==> src/rtl/path_segment_pkg.sv <==
// Shared types for the path-segment ALU: op encoding, pipeline stage record,
// and the select-width helper used to size the source-select ports.
package path_segment_pkg;

    typedef enum logic [1:0] {
        OP_ADD      = 2'b00,
        OP_SUB      = 2'b01,
        OP_MUL      = 2'b10,
        OP_PASS_MAC = 2'b11
    } op_e;

    // Widest operand the stage record can carry; WIDTH must not exceed this.
    localparam int PS_MAX_W = 64;

    typedef struct packed {
        logic                valid;
        op_e                 op;
        logic                tc;
        logic [PS_MAX_W-1:0] alu_res;
    } stage_t;

    // Width of a source index; at least one bit even for a single source.
    function automatic int ps_sel_w(input int n);
        return (n > 1) ? $clog2(n) : 1;
    endfunction

endpackage

==> src/rtl/path_segment_alu_mult.sv <==
// ps_mult_pipe: H x H multiplier with a STAGES-deep register chain for
// retiming. tc chooses two's-complement or unsigned operand interpretation.
module ps_mult_pipe #(
    parameter int H      = 8,
    parameter int STAGES = 2
) (
    input  logic           clk,
    input  logic           en,
    input  logic [H-1:0]   a,
    input  logic [H-1:0]   b,
    input  logic           tc,
    output logic [2*H-1:0] prod
);

    logic signed [2*H+1:0] a_ext;
    logic signed [2*H+1:0] b_ext;
    logic signed [2*H+1:0] full;
    logic                  unused_hi;
    logic [2*H-1:0]        prod_p [STAGES];

    // Extending by the operand MSB only when signed makes one multiplier
    // serve both interpretations; the low 2H bits are the exact product.
    assign a_ext = $signed({{(H+2){tc & a[H-1]}}, a});
    assign b_ext = $signed({{(H+2){tc & b[H-1]}}, b});
    assign full  = a_ext * b_ext;
    assign unused_hi = ^full[2*H+1:2*H];

    // Product register chain; frozen as a whole while the pipe is stalled
    always_ff @(posedge clk) begin
        if (en) begin
            prod_p[0] <= full[2*H-1:0];
            for (int i = 1; i < STAGES; i++) begin
                prod_p[i] <= prod_p[i-1];
            end
        end
    end

    assign prod = prod_p[STAGES-1];

endmodule

==> src/rtl/path_segment_alu.sv <==
// path_segment_alu: picks A/B from NUM_SRC source buses, registers them (S0),
// runs a MUL_STAGES-deep execute pipe and a registered output stage with
// valid/ready flow control. Latency MUL_STAGES+2 when unstalled.
// Optional feature: define PS_MAC_EN to turn op 11 into multiply-accumulate
// (otherwise op 11 passes A through and no accumulator exists).
module path_segment_alu
    import path_segment_pkg::*;
#(
    parameter  int WIDTH      = 16,
    parameter  int NUM_SRC    = 4,
    parameter  int MUL_STAGES = 2,
    localparam int SEL_W      = ps_sel_w(NUM_SRC)
) (
    input  logic                     clk,
    input  logic                     rst,
    input  logic [NUM_SRC*WIDTH-1:0] src,
    input  logic [SEL_W-1:0]         sel_a,
    input  logic [SEL_W-1:0]         sel_b,
    input  logic [1:0]               op,
    input  logic                     tc,
    input  logic                     in_valid,
    output logic                     in_ready,
    output logic [WIDTH-1:0]         out_data,
    output logic                     out_valid,
    input  logic                     out_ready
);

    localparam int H = WIDTH / 2;

    logic             stall;
    logic             adv;
    logic             accept;
    logic [WIDTH-1:0] opa;
    logic [WIDTH-1:0] opb;

    logic             vld_p0;
    logic [WIDTH-1:0] a_p0;
    logic [WIDTH-1:0] b_p0;
    op_e              op_p0;
    logic             tc_p0;

    stage_t           ex_p [1:MUL_STAGES];
    logic [WIDTH-1:0] prod_e;
    logic             unused_stage;

`ifdef PS_MAC_EN
    logic [WIDTH-1:0] acc;
    logic [WIDTH-1:0] mac_sum;
`endif

    // Non-multiply results are produced here and then just ride the pipe
    function automatic logic [WIDTH-1:0] alu_eval(input op_e o,
                                                  input logic [WIDTH-1:0] a,
                                                  input logic [WIDTH-1:0] b);
        case (o)
            OP_ADD:      return a + b;
            OP_SUB:      return a - b;
`ifndef PS_MAC_EN
            OP_PASS_MAC: return a;
`endif
            default:     return '0;
        endcase
    endfunction

    assign stall    = out_valid & ~out_ready;
    assign adv      = ~stall;
    assign in_ready = ~stall;
    assign accept   = in_valid & in_ready;

    // Source selectors; an index with no matching source leaves operand 0
    always_comb begin
        opa = '0;
        opb = '0;
        for (int i = 0; i < NUM_SRC; i++) begin
            if (sel_a == SEL_W'(i)) opa = src[i*WIDTH +: WIDTH];
            if (sel_b == SEL_W'(i)) opb = src[i*WIDTH +: WIDTH];
        end
    end

    // ---- S0: operand capture ----
    // Valid advances every unstalled cycle; operands load only on accept
    always_ff @(posedge clk) begin
        if (rst) begin
            vld_p0 <= 1'b0;
        end else if (adv) begin
            vld_p0 <= in_valid;
        end
        if (accept) begin
            a_p0  <= opa;
            b_p0  <= opb;
            op_p0 <= op_e'(op);
            tc_p0 <= tc;
        end
    end

    // ---- S0 -> E1..E{MUL_STAGES}: execute pipe ----
    // ALU result computed on entry to E1 and shifted alongside the multiplier
    always_ff @(posedge clk) begin
        if (rst) begin
            for (int i = 1; i <= MUL_STAGES; i++) begin
                ex_p[i].valid <= 1'b0;
            end
        end else if (adv) begin
            ex_p[1] <= '{valid:   vld_p0,
                         op:      op_p0,
                         tc:      tc_p0,
                         alu_res: PS_MAX_W'(alu_eval(op_p0, a_p0, b_p0))};
            for (int i = 2; i <= MUL_STAGES; i++) begin
                ex_p[i] <= ex_p[i-1];
            end
        end
    end

    ps_mult_pipe #(
        .H      (H),
        .STAGES (MUL_STAGES)
    ) u_mult (
        .clk  (clk),
        .en   (adv),
        .a    (a_p0[H-1:0]),
        .b    (b_p0[H-1:0]),
        .tc   (tc_p0),
        .prod (prod_e)
    );

    // The sign mode and the record's spare high bits are not needed past E{MUL_STAGES}
    assign unused_stage = ex_p[MUL_STAGES].tc ^ (^(ex_p[MUL_STAGES].alu_res >> WIDTH));

`ifdef PS_MAC_EN
    assign mac_sum = acc + prod_e;
`endif

    // ---- E{MUL_STAGES} -> output register ----
    // Bubbles clear out_valid but leave out_data (and acc) untouched
    always_ff @(posedge clk) begin
        if (rst) begin
            out_valid <= 1'b0;
            out_data  <= '0;
`ifdef PS_MAC_EN
            acc       <= '0;
`endif
        end else if (adv) begin
            out_valid <= ex_p[MUL_STAGES].valid;
            if (ex_p[MUL_STAGES].valid) begin
                case (ex_p[MUL_STAGES].op)
                    OP_MUL: out_data <= prod_e;
`ifdef PS_MAC_EN
                    OP_PASS_MAC: begin
                        out_data <= mac_sum;
                        acc      <= mac_sum;
                    end
`endif
                    default: out_data <= ex_p[MUL_STAGES].alu_res[WIDTH-1:0];
                endcase
            end
        end
    end

endmodule

==> config.mk <==
export PLATFORM = ihp-sg13g2
export DESIGN_NAME = path_segment_alu
export DESIGN_NICKNAME = d
export VERILOG_FILES = /design/src/rtl/path_segment_pkg.sv /design/src/rtl/path_segment_alu_mult.sv /design/src/rtl/path_segment_alu.sv
export SDC_FILE = /design/constraint.sdc
export NUM_CORES = 1
export LEC_CHECK = 0
export BUFFER_PORTS_ARGS = -buffer_cell sg13g2_buf_1
export CAP_MARGIN = 10
export CORE_ASPECT_RATIO = 0.6
export CORE_UTILIZATION = 65
export DETAILED_ROUTE_END_ITERATION = 8
export GPL_ROUTABILITY_DRIVEN = 1
export PLACE_DENSITY = 0.87
export SLEW_MARGIN = 20
export SYNTH_ARGS = -nofsm -noshare
export SYNTH_HDL_FRONTEND = slang
export SYNTH_SLANG_ARGS = --single-unit
==> constraint.sdc <==
create_clock -name clk -period 7.93 [get_ports clk]
set_input_delay 0.3965 -clock clk [delete_from_list [all_inputs] [get_ports clk]]
set_output_delay 0.3965 -clock clk [all_outputs]
set_load 0.02 [all_outputs]
==> results.cfg <==
[run_status]
status = complete, but fails checks
violations = max-fanout violations

[clock_tree]
cts_root_buf = buf_8
numClockSinks = 123
cts.reportedPaths.clkPinSlew_ps = 30
postCtsSetupRepairBufs = 0
cts_resized = 0
cts_hold_repair.buffers = 0
insertion_delay_ps = 370
cts_tree = done
cts_buffers = 49
cts_max_level = 5
clk_path_buf_depth = 3

[grt]
overflow = 0
grt_pass1_vias = 9727
globalRouteTotalUtil_pct = 12.5
grt_max_degree = 17
antenna_found_initial = 0
grt_pass1_wl_mm = 63.4

[routing]
vias = 9705
final_antenna_net_count = 0
wl_mm = 40.3
viasPerCell = 6.39
wire_per_inst_um = 26.5
dr.pass1.iters = 5
drcViolationCount = 0
dr.first_iter.drc_count = 627

[timing]
clock_skew_ps = 10.4
fin_crit_ps = 3550
finalSetupTns_ps = 0
hold_violations = 0
rsz0062_at_grt = false
max_freq_mhz = 282
setup_violations = 0
slew_violations = 0
tightest_slew_ps = 537
relSlewSlack_pct = 78.6
min_period_over_period_pct = 44.8
drv_fanout = 1

[finish]
drive_gt1_share_pct = 3.69
stdcell_count = 1519
mostFrequentLayoutCells = 194 x buf_1, 134 x nand2_1, 123 x dfrbpq_1, 123 x tiehi
area_growth_syn_to_layout_pct = 15.7
antenna-diode-count = 0
layout_commonest_cell = buf_1
fillers = 1139
final_net_count = 1591

[die]
taps = 0
initial_core_util_pct = 66.6
core_area_um2 = 28100
rows = 34
die_w_um = 254
die_h_um = 166
dieArea_um2 = 42300
pin_count = 93

[critical_path]
reg2reg_slack_ps = 4380
crit_path_end_kind = flip-flop
crit_path_top_delay_cell = a221oi_1
crit_path_max_fanout = 8
cp-start-kind = flip-flop
cpPeakStageDelay_ps = 290
cpMostUsedCell = o21ai_1
crit_type = reg2reg
crit_arrival_ps = 3770
crit_buf_inv = 3
critPathTopFamily = compound AO/OA/AOI/OAI gates
worstPathRequired_ps = 8160
crit_chain = buf_1 > buf_1 > buf_1 > nand4_1 > o21ai_1 > xor2_1 > xnor2_1 > or2_1 > a22oi_1 > or2_1 > a221oi_1 > o21ai_1 > o21ai_1 > a22oi_1 > a221oi_1 > a22oi_1 > nor4_1 > xnor2_1 > o21ai_1

[synth]
synth_flop_cell = dfrbpq_1
syn_avg_cell_area_um2 = 14.9
synth_seq_cells = 123
synth-warning-count = 1
netlist_instances = 1254
netlist_area_um2 = 18700
synth_cell_types = 36
seq_area_frac_synth_pct = 32.2

[place]
numPortBuffers = 92
dp.cells = 1465
dp_hpwl_mm = 30.2
place.gp.congestion = 0.590

[power]
ir_worst_vdd_uv = 3130
leakage_nw = 560
powerDensity_nw_per_um2 = 172

[worst_hold_path]
hold_path_class = in2reg

[flow_run]
maxCapViolations = 0
==> flip-flops by register name, summed over array words and instances, names as in the netlist <==
signal         flops
vld_p0             1
op_p0              2
out_data          16
ex_p              38
b_p0              16
tc_p0              1
out_valid          1
u_mult.prod_p     32
a_p0              16
==> cell type report <==
| class | count | area [µm²] | share of cell area [%] |
|---|---|---|---|
| multi-input combinational | 993 | 11600 | 53.6 |
| sequential | 123 | 6030 | 27.8 |
| clock buffer | 49 | 1500 | 6.95 |
| timing repair buffer | 194 | 1410 | 6.51 |
| tie | 123 | 893 | 4.13 |
| inverter | 32 | 174 | 0.805 |
| clock inverter | 5 | 27.2 | 0.126 |
==> synthesized netlist by cell type, types with 2 or more instances <==
| library cell | instances | area, µm² |
|---|---|---|
| nand2_1 | 134 | 973 |
| dfrbpq_1 | 123 | 6030 |
| nor2_1 | 122 | 885 |
| xnor2_1 | 122 | 1770 |
| o21ai_1 | 97 | 880 |
| mux2_1 | 96 | 1740 |
| buf_1 | 74 | 537 |
| a21oi_1 | 72 | 653 |
| xor2_1 | 40 | 581 |
| nor3_1 | 37 | 336 |
| inv_1 | 32 | 174 |
| mux4_1 | 32 | 1220 |
| a22oi_1 | 31 | 336 |
| and2_1 | 31 | 281 |
| nor2b_1 | 26 | 236 |
| nand2b_1 | 25 | 227 |
| buf_2 | 24 | 218 |
| nand3_1 | 24 | 218 |
| a21o_1 | 19 | 241 |
| a221oi_1 | 19 | 276 |
| or2_1 | 18 | 163 |
| nand4_1 | 16 | 174 |
| nand3b_1 | 8 | 102 |
| buf_4 | 6 | 87.1 |
| nor4_1 | 5 | 54.4 |
| or3_1 | 5 | 63.5 |
| and3_1 | 4 | 50.8 |
| a21oi_2 | 2 | 29.0 |
| nand2_2 | 2 | 21.8 |
| or4_1 | 2 | 29.0 |
==> routing by layer <==
metal   wire, µm  track usage (%)  vias up
Metal1         -                -     4849
Metal3     18700             21.0      440
Metal2     19200             29.6     4398
Metal4      2210            0.381       18
Metal5       151                0        -
==> cell families (layout without fill, tap and decap cells) <==
| kind of cell | Yosys count | after routing | share of synthesized area (%) |
|---|---|---|---|
| flip-flops | 123 | 123 | 32.2 |
| other | 1 | 123 | 0.0388 |
| XOR/XNOR | 162 | 162 | 12.6 |
| AO/OA/AOI/OAI | 240 | 240 | 12.9 |
| buffers and inverters | 137 | 280 | 5.68 |
| multiplexers | 128 | 128 | 15.8 |
| AND/OR/NAND/NOR | 463 | 463 | 20.7 |
==> through the flow <==
step / worst slack, ps / total power [mW] / util [%] / hold slack (ps) / instance area, µm²
2_1_floorplan: 5290 / 2.48 / - / 262 / 19600
3_3_place_gp: 4660 / 2.74 / 71.6 / 271 / 20100
3_5_place_dp: 4520 / 2.80 / 71.6 / 277 / 20100
4_1_cts: 4450 / 3.70 / 77.1 / 198 / 21600
5_1_grt: 4040 / 3.95 / 77.1 / 206 / 21600
6_report: 4380 / 3.72 / 77.1 / 222 / 21600
==> path summary, 6_finish.rpt <==
path	from	endpoint	cells past startpoint
worst min register to register	u_mult.prod_p[0][12]	u_mult.prod_p[0][12]	2
worst max register to register	a_p0[2]	u_mult.prod_p[0][15]	19
worst max-delay path	a_p0[2]	u_mult.prod_p[0][15]	19
worst min-delay path	tc	tc_p0	2
==> where the power goes <==
part	switching (mW)	internal (mW)	total (mW)
Clock	0.256	0.599	0.855
Sequential	0.0959	1.10	1.20
Combinational	0.952	0.719	1.67
Power figures use the tool's default switching activity.
